===== src/rtl/cpu_io_host.sv =====
// Host-side endpoint of the CPU word I/O handshake: an input FIFO that feeds
// input_data/input_ready, and an output FIFO that captures CPU output strobes.
module cpu_io_host #(
    parameter int WIDTH = 32,
    parameter int DEPTH = 4
) (
    input  logic             clk,
    input  logic             rst,
    input  logic [WIDTH-1:0] host_in_data,
    input  logic             host_in_valid,
    output logic             host_in_ready,
    output logic [WIDTH-1:0] input_data,
    output logic             input_ready,
    input  logic             input_ack,
    input  logic [WIDTH-1:0] output_data,
    input  logic             output_ready,
    output logic [WIDTH-1:0] host_out_data,
    output logic             host_out_valid,
    input  logic             host_out_pop,
    output logic             overflow
);
    localparam int AW = (DEPTH > 1) ? $clog2(DEPTH) : 1;
    localparam int CW = AW + 1;
    localparam logic [CW-1:0] FULL = CW'(DEPTH);

    // ---------------- input FIFO ----------------
    logic [WIDTH-1:0] in_mem [DEPTH];
    logic [AW-1:0]    in_wr, in_rd;
    logic [CW-1:0]    in_cnt;
    logic             push_in, pop_in;

    // Ready depends only on registered count; rst gating holds it low in reset.
    assign host_in_ready = rst && (in_cnt != FULL);
    assign input_ready   = (in_cnt != '0);
    assign input_data    = in_mem[in_rd];
    assign push_in       = host_in_valid && host_in_ready;
    assign pop_in        = input_ack && input_ready;

    always_ff @(posedge clk or negedge rst) begin
        if (!rst) begin
            in_wr  <= '0;
            in_rd  <= '0;
            in_cnt <= '0;
        end else begin
            if (push_in) in_wr <= in_wr + AW'(1);
            if (pop_in)  in_rd <= in_rd + AW'(1);
            if (push_in && !pop_in)      in_cnt <= in_cnt + CW'(1);
            else if (pop_in && !push_in) in_cnt <= in_cnt - CW'(1);
        end
    end

    always_ff @(posedge clk) begin
        if (push_in) in_mem[in_wr] <= host_in_data;
    end

    // ---------------- output capture + FIFO ----------------
    logic [WIDTH-1:0] out_mem [DEPTH];
    logic [AW-1:0]    out_wr, out_rd;
    logic [CW-1:0]    out_cnt;
    logic             prev_ord, capture, accept, pop_out, out_full;

    // prev_ord resets to 1 so a strobe held across reset release is ignored.
    assign capture        = output_ready && !prev_ord;
    assign out_full       = (out_cnt == FULL);
    assign host_out_valid = (out_cnt != '0);
    assign host_out_data  = out_mem[out_rd];
    assign pop_out        = host_out_pop && host_out_valid;
    assign accept         = capture && (!out_full || pop_out);

    always_ff @(posedge clk or negedge rst) begin
        if (!rst) begin
            out_wr   <= '0;
            out_rd   <= '0;
            out_cnt  <= '0;
            prev_ord <= 1'b1;
            overflow <= 1'b0;
        end else begin
            prev_ord <= output_ready;
            if (accept)  out_wr <= out_wr + AW'(1);
            if (pop_out) out_rd <= out_rd + AW'(1);
            if (accept && !pop_out)      out_cnt <= out_cnt + CW'(1);
            else if (pop_out && !accept) out_cnt <= out_cnt - CW'(1);
            if (capture && out_full && !pop_out) overflow <= 1'b1;
        end
    end

    always_ff @(posedge clk) begin
        if (accept) out_mem[out_wr] <= output_data;
    end

endmodule


===== config.mk =====
export PLATFORM = asap7
export DESIGN_NAME = cpu_io_host
export DESIGN_NICKNAME = d
export VERILOG_FILES = /design/src/rtl/cpu_io_host.sv
export SDC_FILE = /design/constraint.sdc
export NUM_CORES = 1
export LEC_CHECK = 0
export ABC_AREA = 0
export BUFFER_PORTS_ARGS = -buffer_cell BUFx4_ASAP7_75t_R
export CELL_PAD_IN_SITES_DETAIL_PLACEMENT = 0
export CELL_PAD_IN_SITES_GLOBAL_PLACEMENT = 1
export CORE_AREA = 1 1 25.9 26.1
export CORNER = TC
export DETAILED_ROUTE_END_ITERATION = 10
export DIE_AREA = 0 0 26.9 27.1
export HOLD_SLACK_MARGIN = 5.0
export PLACE_DENSITY = 0.62
export SKIP_LAST_GASP = 1
export SYNTH_ARGS = -nofsm -noshare
export SYNTH_HDL_FRONTEND = slang
export SYNTH_SLANG_ARGS = --single-unit

===== constraint.sdc =====
# times in ps, capacitances in fF
create_clock -name clk -period 354 [get_ports clk]
set_input_delay 70.8 -clock clk [delete_from_list [all_inputs] [get_ports clk]]
set_output_delay 70.8 -clock clk [all_outputs]
set_load 2 [all_outputs]

===== asap7_excerpts/config.mk =====
# Some lines of asap7/config.mk
# The design's config.mk overrides what is set with ?=.
export DONT_USE_CELLS          = *x1p*_ASAP7* *xp*_ASAP7*
export DONT_USE_CELLS          += SDF* ICG*
export IO_PLACER_H             ?= M4
export IO_PLACER_V             ?= M5
export MIN_ROUTING_LAYER       ?= M2
export MIN_CLK_ROUTING_LAYER   ?= M4
export MAX_ROUTING_LAYER       ?= M7

===== asap7_excerpts/tech.lef =====
# Some lines of asap7/lef/asap7_tech_1x_201209.lef
LAYER M1
  TYPE ROUTING ;
  DIRECTION VERTICAL ;
  PITCH 0.036 ;
  WIDTH 0.018 ;
END M1
LAYER M2
  TYPE ROUTING ;
  DIRECTION HORIZONTAL ;
  WIDTH 0.018 ;
  PITCH 0.045 0.036 ;
END M2
LAYER M3
  TYPE ROUTING ;
  DIRECTION VERTICAL ;
  PITCH 0.036 ;
  WIDTH 0.018 ;
END M3
LAYER M4
  TYPE ROUTING ;
  DIRECTION HORIZONTAL ;
  PITCH 0.048 ;
  WIDTH 0.024 ;
END M4
LAYER M5
  TYPE ROUTING ;
  DIRECTION VERTICAL ;
  PITCH 0.048 ;
  WIDTH 0.024 ;
END M5
LAYER M6
  TYPE ROUTING ;
  DIRECTION HORIZONTAL ;
  PITCH 0.064 ;
  WIDTH 0.032 ;
END M6
LAYER M7
  TYPE ROUTING ;
  DIRECTION VERTICAL ;
  PITCH 0.064 ;
  WIDTH 0.032 ;
  TYPE ROUTING ;
  DIRECTION VERTICAL ;
END M7
# Some lines of asap7/lef/asap7sc7p5t_28_R_1x_220121a.lef
SITE asap7sc7p5t
  CLASS CORE ;
  SIZE 0.054 BY 0.270 ;
END asap7sc7p5t

===== asap7_excerpts/setRC.tcl =====
# Some lines of asap7/setRC.tcl
# Resistance in kohm and capacitance in fF, per um of wire. Final timing uses extracted values instead.
set_layer_rc -layer M2 -resistance 4.62311E-02 -capacitance 1.84542E-01
set_layer_rc -layer M3 -resistance 3.63251E-02 -capacitance 1.53955E-01
set_layer_rc -layer M4 -resistance 2.03083E-02 -capacitance 1.89434E-01
set_layer_rc -layer M5 -resistance 1.93005E-02 -capacitance 1.71593E-01
set_layer_rc -layer M6 -resistance 1.18619E-02 -capacitance 1.76146E-01
set_layer_rc -layer M7 -resistance 1.25311E-02 -capacitance 1.47030E-01
set_wire_rc -signal -resistance 3.23151E-02 -capacitance 1.73323E-01
set_wire_rc -clock -resistance 5.13971E-02 -capacitance 1.44549E-01

===== asap7_excerpts/cells.lib =====
/* Parts of the Liberty data used for synthesis and timing (excerpt, values as in the source). It
   holds, for a selection of cell families, the type with the most total area after synthesis of the
   first run. Some cells of the worst setup path after layout of the first run are included. Delay
   tables are given for some arcs of that path. Further tables are examples, with their first few
   index points only. Units and nominal conditions, the same in each file, are given once.
   Everything else is left out. */
/* asap7/lib/NLDM/asap7sc7p5t_AO_RVT_TT_nldm_211120.lib.gz */
library (asap7sc7p5t_AO_RVT_TT_nldm_211120) {
  delay_model : table_lookup;
  capacitive_load_unit (1,ff);
  leakage_power_unit : "1pW";
  time_unit : "1ps";
  voltage_unit : "1V";
  nom_temperature : 25;
  nom_voltage : 0.7;
  operating_conditions (PVT_0P7V_25C) {
    process : 1;
    temperature : 25;
    voltage : 0.7;
  }
  cell (AO21x1_ASAP7_75t_R) {
    area : 0.08748;
    leakage_power () {
      value : 121.333;
    }
    pin (Y) {
      direction : output;
      function : "(A1 * A2) + (B)";
    }
    pin (A1) {
      direction : input;
      capacitance : 0.556025;
      rise_capacitance : 0.556025;
      fall_capacitance : 0.547479;
    }
    pin (A2) {
      direction : input;
      capacitance : 0.57002;
      rise_capacitance : 0.57002;
      fall_capacitance : 0.56961;
    }
    pin (B) {
      direction : input;
      capacitance : 0.570737;
      rise_capacitance : 0.56451;
      fall_capacitance : 0.570737;
    }
  }
}
/* asap7/lib/NLDM/asap7sc7p5t_INVBUF_RVT_TT_nldm_220122.lib.gz */
library (asap7sc7p5t_INVBUF_RVT_TT_nldm_211120) {
  lu_table_template (delay_template_7x7_x1) {
    variable_1 : input_net_transition;
    variable_2 : total_output_net_capacitance;
  }
  cell (BUFx6f_ASAP7_75t_R) {
    area : 0.1458;
    pin (Y) {
      direction : output;
      function : "A";
      timing () {
        related_pin : "A";
        timing_sense : positive_unate;
        timing_type : combinational;
        cell_rise (delay_template_7x7_x1) {
          index_1 ("5, 10, 20, 40, 80, 160, 320");
          index_2 ("2.88, 5.76, 11.52, 23.04, 46.08, 92.16, 184.32");
          values ( \
            "14.6889, 17.1104, 21.3629, 29.3102, 44.8283, 75.684, 137.297", \
            "16.4199, 18.8364, 23.095, 31.0416, 46.5694, 77.4367, 139.047", \
            "19.7255, 22.1322, 26.3731, 34.3126, 49.7557, 80.5637, 142.182", \
            "24.7103, 27.1907, 31.4782, 39.4574, 54.9336, 85.8037, 147.427", \
            "31.5073, 34.1041, 38.4662, 46.4557, 61.9693, 92.7839, 154.335", \
            "40.4254, 43.3018, 47.886, 55.9021, 71.342, 102.21, 164.215", \
            "51.7087, 55.0676, 60.1395, 68.4044, 83.7605, 114.497, 176.085" \
          );
        }
      }
    }
    pin (A) {
      direction : input;
      capacitance : 1.20287;
      rise_capacitance : 1.20169;
      fall_capacitance : 1.20287;
    }
  }
}
/* asap7/lib/NLDM/asap7sc7p5t_SEQ_RVT_TT_nldm_220123.lib */
library (asap7sc7p5t_SEQ_RVT_TT_nldm_220123) {
  lu_table_template (delay_template_7x7) {
    variable_1 : input_net_transition;
    variable_2 : total_output_net_capacitance;
  }
  power_lut_template (passive_power_template_7x1) {
    variable_1 : input_transition_time;
  }
  cell (DFFASRHQNx1_ASAP7_75t_R) {
    area : 0.37908;
    pin (QN) {
      direction : output;
      function : "IQN";
      timing () {
        related_pin : "CLK";
        timing_sense : non_unate;
        timing_type : rising_edge;
        cell_rise (delay_template_7x7) {
          index_1 ("5, 10, 20, 40, 80, 160, 320");
          index_2 ("0.72, 1.44, 2.88, 5.76, 11.52, 23.04, 46.08");
          values ( \
            "51.286, 56.4726, 65.0016, 79.1087, 103.387, 149.391, 240.437", \
            "53.0107, 58.1956, 66.7304, 80.8384, 105.117, 151.12, 242.151", \
            "56.3661, 61.5683, 70.0939, 84.197, 108.496, 154.343, 245.679", \
            "61.9452, 67.1315, 75.668, 89.7751, 114.05, 160.054, 251.087", \
            "69.8395, 75.034, 83.5705, 97.6775, 121.97, 167.944, 259.157", \
            "80.5917, 85.7686, 94.3048, 108.414, 132.658, 178.637, 269.669", \
            "94.6007, 99.7828, 108.309, 122.414, 146.703, 192.672, 283.54" \
          );
        }
      }
    }
    pin (CLK) {
      direction : input;
      capacitance : 0.462899;
      rise_capacitance : 0.462899;
      fall_capacitance : 0.461096;
    }
    pin (D) {
      direction : input;
      capacitance : 0.561679;
      rise_capacitance : 0.561679;
      fall_capacitance : 0.558755;
    }
    pin (RESETN) {
      direction : input;
      capacitance : 0.73979;
      rise_capacitance : 0.73979;
      fall_capacitance : 0.737324;
    }
    pin (SETN) {
      direction : input;
      capacitance : 1.07945;
      rise_capacitance : 1.07724;
      fall_capacitance : 1.07945;
    }
    ff (IQN,IQNN) {
      clear : "!SETN";
      clocked_on : "CLK";
      next_state : "!D";
      preset : "!RESETN";
    }
  }
  cell (DFFHQNx1_ASAP7_75t_R) {
    area : 0.2916;
    leakage_power () {
      value : 229.737;
    }
    pin (QN) {
      direction : output;
      function : "IQN";
    }
    pin (CLK) {
      direction : input;
      capacitance : 0.474736;
      rise_capacitance : 0.474467;
      fall_capacitance : 0.474736;
      internal_power () {
        when : "(!D * !QN)";
        fall_power (passive_power_template_7x1) {
          index_1 ("5, 10");
          values ( \
            "0.573837, 0.570405" \
          );
        }
      }
    }
    pin (D) {
      direction : input;
      capacitance : 0.558822;
      rise_capacitance : 0.558822;
      fall_capacitance : 0.555706;
    }
    ff (IQN,IQNN) {
      clocked_on : "CLK";
      next_state : "!D";
    }
  }
}
/* asap7/lib/NLDM/asap7sc7p5t_SIMPLE_RVT_TT_nldm_211120.lib.gz */
library (asap7sc7p5t_SIMPLE_RVT_TT_nldm_211120) {
  cell (NAND2x1_ASAP7_75t_R) {
    area : 0.08748;
    leakage_power () {
      value : 91.2355;
    }
    pin (Y) {
      direction : output;
      function : "(!A) + (!B)";
    }
    pin (A) {
      direction : input;
      capacitance : 0.990183;
      rise_capacitance : 0.990183;
      fall_capacitance : 0.953971;
    }
    pin (B) {
      direction : input;
      capacitance : 0.990331;
      rise_capacitance : 0.988843;
      fall_capacitance : 0.990331;
    }
  }
  cell (NOR2x1_ASAP7_75t_R) {
    area : 0.08748;
    leakage_power () {
      value : 82.0628;
    }
    pin (Y) {
      direction : output;
      function : "(!A * !B)";
    }
    pin (A) {
      direction : input;
      capacitance : 1.00136;
      rise_capacitance : 0.963743;
      fall_capacitance : 1.00136;
    }
    pin (B) {
      direction : input;
      capacitance : 1.01718;
      rise_capacitance : 1.01718;
      fall_capacitance : 1.01471;
    }
  }
}

==> Yosys cells after proc, flatten, opt, wreduce, memory -nomap -nowiden <==
Memories as Yosys holds them, arrays and structs flattened.
Cells that the tools add are included.
W data, S select, Z words.
{ "word_totals": {"ff_bits": 16, "ramBits": 256, "inputBits": 70, "word_cells": 51, "n_memories": 2} }
{ "memory_table": {"columns": ["name", "words", "word_bits", "read_ports", "rd_clocked_by_memory_dff", "wr", "line_no", "text"], "rows": [
  ["in_mem", 4, 32, 1, 0, 1, "27", "logic [WIDTH-1:0] in_mem [DEPTH];"],
  ["out_mem", 4, 32, 1, 0, 1, "57", "logic [WIDTH-1:0] out_mem [DEPTH];"]
]} }
{ "op_classes": {"add_sub_neg": 8, "n_eq_ne": 2, "n_mux": 8, "n_reduce_logical": 23} }
{ "op_table": {"columns": ["operator", "n"], "rows": [
  ["$logic_and A1 B1 Y1", 12],
  ["$mux W3", 4],
  ["$add A2 B1 Y2 const B", 4],
  ["$add A3 B1 Y3 const B", 2],
  ["$logic_not A1 Y1", 6],
  ["$reduce_bool A3 Y1", 2],
  ["$sub A3 B1 Y3 const B", 2],
  ["$mux W1", 4],
  ["$reduce_bool A2 Y1", 2],
  ["$eq A3 B3 Y1 const B", 1],
  ["$ne A3 B3 Y1 const B", 1],
  ["$logic_or A1 B1 Y1", 1]
]} }

==> Longest topological paths before layout <==
Gate-level depths: netlist of the first run.
{ "logic_depth": {"ltp_word": 8, "ltp_mapped": 7, "mapped_depth_nobuf": 4} }

==> Worst setup path after synthesis of the first run <==
OpenSTA, ideal clock, no wires.
{ "synth_timing": {"path_type": "reg2out", "start": "register in_rd[0]", "end": "output port input_data[10]", "arrival_time_ps": 213.3, "t_required_ps": 283.2, "slack_ps": 69.9, "stages_incl_launch_ff": 6, "path_buffers": 2, "path_cell_list": "DFFASRHQNx1 BUFx2 BUFx2 NAND2x1 OA211x2 AO21x1"} }
{ "synth_via": {"elab_chain_cells": 1} }
{ "synth_rtl": {"columns": ["element", "line_no", "text"], "rows": [
  ["from (decl)", "28", "logic [AW-1:0] in_wr, in_rd;"],
  ["from (signal assigned)", "46", "if (pop_in) in_rd <= in_rd + AW'(1);"],
  ["$mem_v2 Z4 W32", null, null],
  ["to (decl)", "12", "output logic [WIDTH-1:0] input_data,"]
]} }
Every way passes these cells.

==> Final worst setup path of the first run <==
{ "layout_timing": {"start": "register out_rd[0]", "end": "output port host_out_data[2]"} }
{ "layout_via": {"elab_chain_cells": 1} }
{ "layout_rtl": {"columns": ["element", "line_no", "text"], "rows": [
  ["from (decl)", "58", "logic [AW-1:0] out_wr, out_rd;"],
  ["from (signal assigned)", "80", "if (pop_out) out_rd <= out_rd + AW'(1);"],
  ["$mem_v2 Z4 W32", null, null],
  ["to (decl)", "17", "output logic [WIDTH-1:0] host_out_data,"]
]} }
Every way passes these cells.

==> The excerpt's cells in the synthesized netlist of the first run <==
{ "synth_cells_by_type": {"columns": ["cell", "n", "total_area_um2"], "rows": [
  ["DFFHQNx1", 256, 74.650],
  ["AO21x1", 246, 21.520],
  ["NAND2x1", 139, 12.160],
  ["NOR2x1", 131, 11.460],
  ["DFFASRHQNx1", 16, 6.065],
  ["BUFx6f", 27, 3.937],
  ["other types (23)", 646, 53.815],
  ["total", 1461, 183.606]
]} }

==> Cell delays on the worst setup path of the routed design of the first run <==
Extracted parasitics: loads include the wires, and delays are computed at the effective capacitance, not at the whole load.
{ "layout_launch": {"path_type": "reg2out", "launch_clock_arrival_ps": 87.1} }
{ "layout_path_arcs": {"columns": ["cell", "pins", "edges", "input_wire_delay_ps", "input_slew_ps", "load_fF", "arc_delay_ps", "out_arrival_ps"], "rows": [
  ["DFFASRHQNx1", "CLK->QN", "rise->rise", 0.0, 17.3, 1.93, 63.5, 150.6],
  ["BUFx6f", "A->Y", "rise->rise", 0.1, 31.1, 17.83, 31.9, 182.7],
  ["BUFx16f", "A->Y", "rise->rise", 5.2, 36.4, 13.71, 29.3, 217.1],
  ["NAND2x1", "A->Y", "rise->fall", 1.6, 16.3, 0.50, 9.2, 227.9],
  ["OA211x2", "B->Y", "fall->fall", 0.0, 11.7, 0.64, 35.2, 263.1],
  ["AO21x1", "B->Y", "fall->fall", 0.0, 13.3, 0.62, 22.4, 285.6],
  ["BUFx4", "A->Y", "fall->fall", 0.1, 10.6, 2.22, 27.2, 312.9]
]} }
{ "layout_capture": {"arrival_time_ps": 313.1, "t_required_ps": 283.2, "slack_ps": -29.9} }

==> results of run 1 <==
==> Yosys cell counts (all sizes together), types with 2 or more instances <==
cell type / number
INV: 175
AND3: 129
OA211: 74
DFFHQN: 256
NOR2: 131
OA21: 70
AO21: 324
OR3: 5
AND2: 6
BUF: 111
DFFASRHQN: 16
XOR2: 2
XNOR2: 8
OR4: 2
OR2: 3
NAND2: 143
==> kinds of logic (layout without fill, tap and decap cells) <==
logic type,Yosys count,after routing,synth area share
compound gates,472,472,0.2496
flops,272,272,0.4396
other cells,1,16,0.0002382
xor+xnor,10,10,0.008735
buf+inv,286,404,0.09942
simple gates,420,420,0.2024
==> per-stage QoR <==
step                      total power [mW]  cell area [µm²]  cells  setup slack, ps  hold slack (ps)
after floorplan                      4.115            184.3   1476            69.87            44.13
after global placement               4.707            197.3   1720            44.02            60.90
after detailed placement             4.713            197.3   1720            44.41            59.41
after CTS                            5.634            208.6   1769           -32.08            5.022
after global routing                 5.922            212.0   1778           -46.29            5.321
final                                5.712            212.0   1778           -29.95            10.22
==> layer usage <==
metal | up-vias | track usage | wire length, µm
M3 | 540 | 0.1346 | 2042
M6 | 0 | 0 | 0
M2 | 7214 | 0.1799 | 2008
M4 | 122 | 0.01264 | 266
M7 | - | 0 | 0
M1 | 5020 | - | -
M5 | 0 | 0.01646 | 149
==> area by class of cell <==
| type | instances | area share |
|---|---|---|
| clock buffers | 27 | 0.03343 |
| flip-flops and latches | 272 | 0.3808 |
| well taps | 184 | 0.02531 |
| inverters | 175 | 0.03659 |
| multi-input cells | 902 | 0.4046 |
| tie cells | 16 | 0.003302 |
| clock inverters | 5 | 0.002407 |
| repair buffers | 197 | 0.1136 |
==> how the worst max path moves through the flow <==
stage | start | to | slack [ps] | cells after the start
floorplan | in_rd[0] | input_data[10] | 70 | 5
global placement | out_rd[0] | host_out_data[11] | 44 | 5
detailed placement | out_rd[0] | host_out_data[11] | 44 | 5
CTS | out_rd[0] | host_out_data[15] | -32 | 6
global route | in_rd[0] | input_data[10] | -46 | 7
finish | out_rd[0] | host_out_data[2] | -30 | 6
==> state kept, by name, indices dropped and copies added, names as in the netlist, 2 cells and up <==
signal   count
out_cnt      3
out_wr       2
out_mem    128
in_cnt       3
in_mem     128
out_rd       2
in_rd        2
in_wr        2
==> power groups by stage <==
stage          combinational [mW]  clock [mW]  sequential (mW)
3_3_place_gp                 2.65           0             2.06
2_1_floorplan                2.09           0             2.03
6_report                     2.90       0.776             2.04
5_1_grt                      3.05       0.817             2.06
3_5_place_dp                 2.65           0             2.06
4_1_cts                      2.81       0.790             2.03
==> placed cells by master, fill, tap and decap left out, drive strengths merged <==
cell,count
AO21,324
DFFHQN,256
BUF,224
INV,180
NAND2,143
NOR2,131
AND3,129
OA211,74
OA21,70
DFFASRHQN,16
TIEHI,16
XNOR2,8
AND2,6
OR3,5
OR2,3
XOR2,2
OR4,2
NAND3,1
AO22,1
OAI21,1
AOI21,1
AOI221,1
==> what timing repair did <==
item | CTS | global route
endpoints found under the setup margin | 64 | 65
endpoints found under the hold margin | 3 | 1
gates cloned | 11 | 6
resized for setup | 33 | 49
hold buffers | 3 | 1
pin swaps | 0 | 25
setup buffers | 3 | 2
==> impl_metrics.toml, run 1 <==
[timing]
worst_slew_pin_slew_ps = 121.1
max_slew_headroom_at_the_worst_pin = 0.6215
finalSetupTns_ps = -1531
report.final.slew_viol_count = 0
timing.final.setup_violations = 64
final_critical_path_setup_slack_ps = -29.95
final.setup_skew_ps = 6.587
period_minus_slack_ps = 383.9
timing.final.hold_violations = 0
rsz0062_at_grt = "yes"
timing.fmax_ghz = 2.605
layout_worst_path_cycle_share = 1.085

[route]
first_pass_iters = 4
routed_wire_length_per_instance_um = 2.512
count_of_nets_left_with_antenna_violations_after_detail_routing = 0
postRouteWirelength_um = 4466
drt_iter0_markers = 253
route.vias.total = 12900
drt-vias-per-instance = 7.253
drcViolationCount = 0

[setup_path]
reg2regPathDepth = 5
timing.critical_path.cells = "BUFx6f > BUFx16f > NAND2x1 > OA211x2 > AO21x1 > BUFx4"
endpoint_of_the_worst_slack_reg_to_reg_timing_path = "out_mem[1][20]"
reg2reg_slack_ps = 55
critical_path_peak_fanout = 11
crit-reg2reg-launch = "out_cnt[0]"
worstSetupPathType = "reg -> out"
worstSetupStartpointType = "flip-flop"
cp.required_ps = 283
worst_path_max_delay_cell = "DFFASRHQNx1"
worst_setup_path_end_kind = "output pin"
cp_num_buf_inv = 3
critical_path.top_delay_family = "buffers and inverters"
cp.arrival_ps = 313
critPathMaxStageDelay_ps = 63

[die]
start_util = 0.2976
design.core.area_um2 = 617.0
row_count = 92
total_die_area_um2 = 729.0
floorplan.die.width_um = 26.90
boundaryPins = 138
die-height_um = 27.10

[clock_tree]
clk_pin_slew_worst_paths_ps = 19
numCtsBuffers = 18
h_tree_levels = 1
ctsRootBufferMaster = "BUFx8"
cts_tree = "built"
cts_max_path_buffers = 3
tritoncts_sink_count = 272
clkLatencyLatePin_ps = 86

[synth]
async_flop_share = 0.05882
yosys.area.top_type = "DFFHQNx1"
syn-instance-count = 1461
synth.top_cells.by_area = "DFFHQNx1 (41%), AO21x1 (12%), NAND2x1 (6.6%)"
avgSynthCellArea_um2 = 0.1257
synth_flop_cell = "DFFHQNx1"
flop_and_latch_count_out_of_synthesis = 272
synth.lib_cells_used.distinct = 29
yosys_warnings = 1
ys_seq_area_frac = 0.4396
post-synth-top-area-fraction = 0.4066
synthesis.area_um2 = 183.6

[hold_path]
timing.hold.worst.class = "in -> reg"
whs_path_depth = 2
min_delay_worst_endpoint = "out_mem[0][31]"
hold_path_startpoint = "output_data[31]"

[pwr]
sequential_share_of_power = 0.356
switchingPower_mw = 1.939
clockPowerShare = 0.136
max-vdd-ir-drop_uv = 5942
power.share.switching = 0.3394
cellInternalPower_mw = 3.773
power.density_cell_area_nw_per_um2 = 26950
share_comb_of_total_power = 0.508
leakage_nw = 180.9

[cells_and_area]
synthToLayoutAreaGrowth_pct = 15.45
share_of_the_core_filled_with_cells_in_the_final_layout = 0.3435
sequential_cell_area_um2 = 80.71
antennaDiodeCount = 0
post_route_cells_drive_above_1_share = 0.3105
multi_input_comb_area_um2 = 85.76
fillers = 2889
final_nets = 1652

[placement]
io_buffer_count = 137
detailedPlacementHpwl_um = 2475
place_congestion = 0.5288

[global_routing]
number_of_global_route_vias_before_repair = 11700
grt-ovfl-total = 0
grt_pass1_wl_um = 6556
grtUsageTotal = 0.07046
grt_max_degree = 65

[status]
status = "finished with violations"
failed_checks = "setup timing"

[job]
cap_violations = 0
(Power assumes the default switching activity.)
==> run 2, diff against run 1 <==
--- a/config.mk
+++ b/config.mk
@@ -15,6 +15,7 @@
 export DIE_AREA = 0 0 26.9 27.1
 export HOLD_SLACK_MARGIN = 5.0
 export PLACE_DENSITY = 0.62
+export RECOVER_POWER = 25
 export SKIP_LAST_GASP = 1
 export SYNTH_ARGS = -nofsm -noshare
 export SYNTH_HDL_FRONTEND = slang
==> impl_metrics.toml, run 2 (synthesis gave the netlist of run 1 again) <==
[route]
drt_iter0_markers = 263
m2Wirelength_um = 2012
drt-vias-per-instance = 7.296
first_pass_iters = 4
wl_m4_um = 264
postRouteWirelength_um = 4477
route.vias.total = 12970
routed_wire_length_per_instance_um = 2.518
m3RoutedLength_um = 2051
count_of_nets_left_with_antenna_violations_after_detail_routing = 0
drcViolationCount = 0

[status]
failed_checks = "setup timing"
status = "finished with violations"

[pwr]
leakage_nw = 179.7
power.density_cell_area_nw_per_um2 = 27000
max-vdd-ir-drop_uv = 5941
finalPower_mw = 5.710

[global_routing]
grt_pass1_wl_um = 6556
grtUsageTotal = 0.07046
grt_max_degree = 65
grt-ovfl-total = 0
number_of_global_route_vias_before_repair = 11700

[timing]
final.setup_skew_ps = 6.891
timing.fmax_ghz = 2.606
max_slew_headroom_at_the_worst_pin = 0.2539
timing.final.setup_violations = 64
layout_worst_path_cycle_share = 1.084
report.final.slew_viol_count = 0
timing.final.hold_violations = 0
period_minus_slack_ps = 383.7
final_critical_path_setup_slack_ps = -29.69
rsz0062_at_grt = "yes"
worst_slew_pin_slew_ps = 238.8

[cells_and_area]
mostFrequentLayoutCell = "DFFHQNx1"
largest_registers = "in_mem (128), out_mem (128)"
final_nets = 1652
mostFrequentLayoutCells = "DFFHQNx1 (256), AO21x1 (246), INVx1 (174), NOR2x1 (131), AND3x1 (129)"
postLayoutCellArea_um2 = 211.5
antennaDiodeCount = 0
post_route_cells_drive_above_1_share = 0.3099
share_of_the_core_filled_with_cells_in_the_final_layout = 0.3428
multi_input_comb_area_um2 = 85.64
sequential_cell_area_um2 = 80.71
synthToLayoutAreaGrowth_pct = 15.20
fillers = 2889

[die]
boundaryPins = 138
die-height_um = 27.10
total_die_area_um2 = 729.0
start_util = 0.2976
design.core.area_um2 = 617.0
row_count = 92
floorplan.die.width_um = 26.90

[clock_tree]
cts_max_path_buffers = 3
h_tree_levels = 1
numCtsBuffers = 18
tritoncts_sink_count = 272
clkLatencyLatePin_ps = 86
cts_tree = "built"
ctsRootBufferMaster = "BUFx8"
clk_pin_slew_worst_paths_ps = 19

[hold_path]
timing.hold.worst.class = "in -> reg"

[placement]
place_area_um2 = 197.3
place_congestion = 0.5288
io_buffer_count = 137
detailedPlacementHpwl_um = 2475

[setup_path]
worst_setup_path_end_kind = "output pin"
worstSetupPathType = "reg -> out"
critical_path_peak_fanout = 8
critPathMaxStageDelay_ps = 59
cp.arrival_ps = 313
cp.required_ps = 283
worst_path_max_delay_cell = "DFFASRHQNx1"
worstSetupStartpointType = "flip-flop"
timing.critical_path.cells = "BUFx6f > BUFx10 > NAND2x1 > OA211x2 > AO21x1 > BUFx4"

[job]
cap_violations = 0
-- run 2: changes by cell type in the layout (fill, tap and decap cells not counted) --
| cell | delta |
|---|---|
| BUFx6f | -1 |
| NAND2x1 | +1 |
| BUFx2 | +3 |
| OR2x4 | +1 |
| NAND2x2 | -1 |
| BUFx10 | -2 |
| OR2x6 | -1 |
-- run 2: worst max-delay path, delay by kind of cell (launching register included) --
family,cells,cell delay [ps]
buf+inv,3,91
simple gates,1,9
flops,1,59
compound gates,2,62
-- run 2: timing repair --
item	in CTS	in global routing
cloned	11	6
resized for setup	33	49
endpoints found under the hold margin	3	1
setup buffers	3	2
hold buffers	3	1
endpoints found under the setup margin	64	65
pin swaps	0	25
-- run 2: final timing paths --
kind / from / to / slack [ps] / cells past startpoint
setup / recovery: in_rd[0] / input_data[13] / -30 / 6
hold / removal: output_data[31] / out_mem[0][31] / 11 / 2
setup reg to reg: out_cnt[0] / out_mem[0][20] / 3 / 5
hold reg to reg: overflow / overflow / 59 / 1
max in group asynchronous: rst / prev_ord / 282 / 2
min in group asynchronous: rst / in_cnt[0] / 19 / 2
-- run 2: final cells by class --
class / count / share of cell area
multi-input combinational: 902 / 0.4049
sequential: 272 / 0.3816
timing repair buffer: 197 / 0.1122
inverter: 175 / 0.03667
clock buffer: 27 / 0.03350
tap: 184 / 0.02537
tie: 16 / 0.003309
clock inverter: 5 / 0.002413
-- run 2: power by group --
group / switching (mW) / internal [mW] / total, mW
combinational: 1.29 / 1.61 / 2.90
sequential: 0.298 / 1.74 / 2.03
clock: 0.350 / 0.426 / 0.776
total: 1.94 / 3.77 / 5.71
-- run 2: layer usage --
| layer | GRT usage | vias up | share of wire |
|---|---|---|---|
| M7 | 0 | - | 0 |
| M6 | 0 | 0 | 0 |
| M5 | 0.01646 | 0 | 0.033 |
| M4 | 0.01264 | 122 | 0.059 |
| M3 | 0.1346 | 534 | 0.46 |
| M2 | 0.1799 | 7297 | 0.45 |
| M1 | - | 5020 | - |
-- run 2: stage by stage --
| step | setup slack, ps | hold WS [ps] | setup TNS (ps) | cells |
|---|---|---|---|---|
| 6_report | -29.69 | 10.64 | -1506 | 1778 |
| 4_1_cts | -32.08 | 5.022 | -1840 | 1769 |
| 5_1_grt | -46.29 | 5.321 | -2775 | 1778 |
| 2_1_floorplan | 69.87 | 44.13 | 0 | 1476 |
| 3_3_place_gp | 44.02 | 60.90 | 0 | 1720 |
| 3_5_place_dp | 44.41 | 59.41 | 0 | 1720 |
==> run 3, diff against run 2 <==
--- a/config.mk
+++ b/config.mk
@@ -9,14 +9,15 @@
 export BUFFER_PORTS_ARGS = -buffer_cell BUFx4_ASAP7_75t_R
 export CELL_PAD_IN_SITES_DETAIL_PLACEMENT = 0
 export CELL_PAD_IN_SITES_GLOBAL_PLACEMENT = 1
-export CORE_AREA = 1 1 25.9 26.1
+export CORE_AREA = 1 1 20.9 21.1
 export CORNER = TC
 export DETAILED_ROUTE_END_ITERATION = 10
-export DIE_AREA = 0 0 26.9 27.1
+export DIE_AREA = 0 0 21.9 22.1
 export HOLD_SLACK_MARGIN = 5.0
-export PLACE_DENSITY = 0.62
+export PLACE_DENSITY = 0.86
 export RECOVER_POWER = 25
 export SKIP_LAST_GASP = 1
+export SLEW_MARGIN = 20
 export SYNTH_ARGS = -nofsm -noshare
 export SYNTH_HDL_FRONTEND = slang
 export SYNTH_SLANG_ARGS = --single-unit
==> impl_metrics.toml, run 3 (synthesis gave the netlist of run 1 again) <==
[cells_and_area]
mostFrequentLayoutCell = "DFFHQNx1"
synthToLayoutAreaGrowth_pct = 19.76
share_of_the_core_filled_with_cells_in_the_final_layout = 0.5538
fillers = 2003
postLayoutCellArea_um2 = 219.9
antennaDiodeCount = 0
final_nets = 1739
mostFrequentLayoutCells = "DFFHQNx1 (256), AO21x1 (246), INVx1 (174), NOR2x1 (131), AND3x1 (129)"
largest_registers = "in_mem (128), out_mem (128)"
post_route_cells_drive_above_1_share = 0.3587

[setup_path]
reg2regPathDepth = 5
worst_path_max_delay_cell = "DFFASRHQNx1"
critPathMaxStageDelay_ps = 63
cp.required_ps = 283
worstSetupStartpointType = "flip-flop"
reg2reg_slack_ps = 40
critical_path_peak_fanout = 7
worstSetupPathType = "reg -> out"
crit-reg2reg-launch = "out_cnt[0]"
cp.arrival_ps = 323
critical_path.top_delay_family = "buffers and inverters"
endpoint_of_the_worst_slack_reg_to_reg_timing_path = "out_mem[0][7]"
worst_setup_path_end_kind = "output pin"
cp_num_buf_inv = 4
timing.critical_path.cells = "BUFx6f > INVx8 > BUFx16f > NAND2x2 > OA21x2 > AO21x1 > BUFx4f"

[die]
floorplan.die.width_um = 21.90
start_util = 0.4624
boundaryPins = 138
total_die_area_um2 = 484.0
row_count = 74
die-height_um = 22.10
design.core.area_um2 = 397.0

[route]
routed_wire_length_per_instance_um = 2.260
drt-vias-per-instance = 7.273
postRouteWirelength_um = 4166
first_pass_iters = 4
wl_m4_um = 441
route.vias.total = 13410
drt_iter0_markers = 277
drcViolationCount = 0
m3RoutedLength_um = 1919
m2Wirelength_um = 1667
count_of_nets_left_with_antenna_violations_after_detail_routing = 0

[pwr]
leakage_nw = 188.7
finalPower_mw = 5.887
max-vdd-ir-drop_uv = 7273
power.density_cell_area_nw_per_um2 = 26780

[timing]
final.setup_skew_ps = 5.616
timing.fmax_ghz = 2.542
hold_ws_ps = 18.51
rsz0062_at_grt = "yes"
report.final.slew_viol_count = 0
final_critical_path_setup_slack_ps = -39.46
timing.final.setup_violations = 64
max_slew_headroom_at_the_worst_pin = 0.4553
layout_worst_path_cycle_share = 1.111
worst_slew_pin_slew_ps = 174.3
timing.final.hold_violations = 0
period_minus_slack_ps = 393.5

[global_routing]
grt_pass1_wl_um = 6404
globalRoutem3Util = 0.1991
grt-ovfl-total = 0
number_of_global_route_vias_before_repair = 12370
grt_max_degree = 65
groute.layer.m2.usage = 0.2551
top_usage_layer = "M2"
grtUsageTotal = 0.1032
m4_track_utilization_from_global_routing = 0.02634

[placement]
place_area_um2 = 195.7
detailedPlacementHpwl_um = 2248
place_congestion = 0.5403
io_buffer_count = 137
place_worst_setup_slack_ps = 50.61

[hold_path]
hold_path_startpoint = "input_ack"
timing.hold.worst.class = "in -> reg"
whs_path_depth = 4
min_delay_worst_endpoint = "in_cnt[1]"

[clock_tree]
tritoncts_sink_count = 272
ctsRootBufferMaster = "BUFx4"
clk_pin_slew_worst_paths_ps = 16
clkLatencyLatePin_ps = 95
numCtsBuffers = 35
h_tree_levels = 2
cts_tree = "built"
cts_max_path_buffers = 3

[status]
status = "finished with violations"
failed_checks = "setup timing"

[job]
cap_violations = 0
## run 3: how the worst max path moves through the flow
stage | cells past startpoint | slack [ps] | to | from
floorplan | 5 | 70 | input_data[10] | in_rd[0]
global placement | 5 | 54 | out_mem[1][7] | host_out_pop
detailed placement | 5 | 51 | out_mem[1][10] | host_out_pop
CTS | 6 | -39 | host_out_data[22] | out_rd[0]
global route | 7 | -54 | input_data[5] | in_rd[0]
finish | 7 | -39 | input_data[9] | in_rd[0]
## run 3: routing by layer
| metal | vias up | share of wire |
|---|---|---|
| M1 | 5208 | - |
| M2 | 7225 | 0.40 |
| M3 | 813 | 0.46 |
| M4 | 157 | 0.11 |
| M5 | 2 | 0.032 |
| M6 | 0 | 0.00048 |
| M7 | - | 0 |
## run 3: power by group
part	internal, mW	leakage (nW)	switching (mW)
Clock	0.479	12.3	0.341
Combinational	1.68	115	1.34
Sequential	1.74	61.6	0.303
Total	3.90	189	1.99
## run 3: layout make-up
type / instances / area [µm²] / share of cell area
sequential: 272 / 80.71 / 0.3671
multi-input combinational: 902 / 86.40 / 0.3929
inverter: 175 / 7.757 / 0.03528
timing repair buffer: 267 / 30.68 / 0.1395
tie: 16 / 0.6998 / 0.003183
tap: 148 / 4.316 / 0.01963
clock buffer: 60 / 9.054 / 0.04118
clock inverter: 3 / 0.2624 / 0.001194
## run 3: per-stage QoR
step | TNS (ps) | std cells
2_1_floorplan | 0 | 1476
3_3_place_gp | 0 | 1681
3_5_place_dp | 0 | 1681
4_1_cts | -2181 | 1840
5_1_grt | -3064 | 1843
6_report | -2024 | 1843
## run 3: worst reg2reg max path: cells and delay by family (launching register included)
kind                   cells  stage delay, ps
AND/OR/NAND/NOR            2             119
buffers and inverters      1              33
flip-flops                 1              86
AO/OA/AOI/OAI              2              70
## run 3: timing repair
item                                    4_1_cts  5_1_grt
setup buffers                                 8        2
hold buffers                                 67        0
gates cloned                                 21        2
endpoints found under the setup margin       64       66
resized for setup                           126       22
endpoints found under the hold margin       143        0
pin swaps                                    25       16
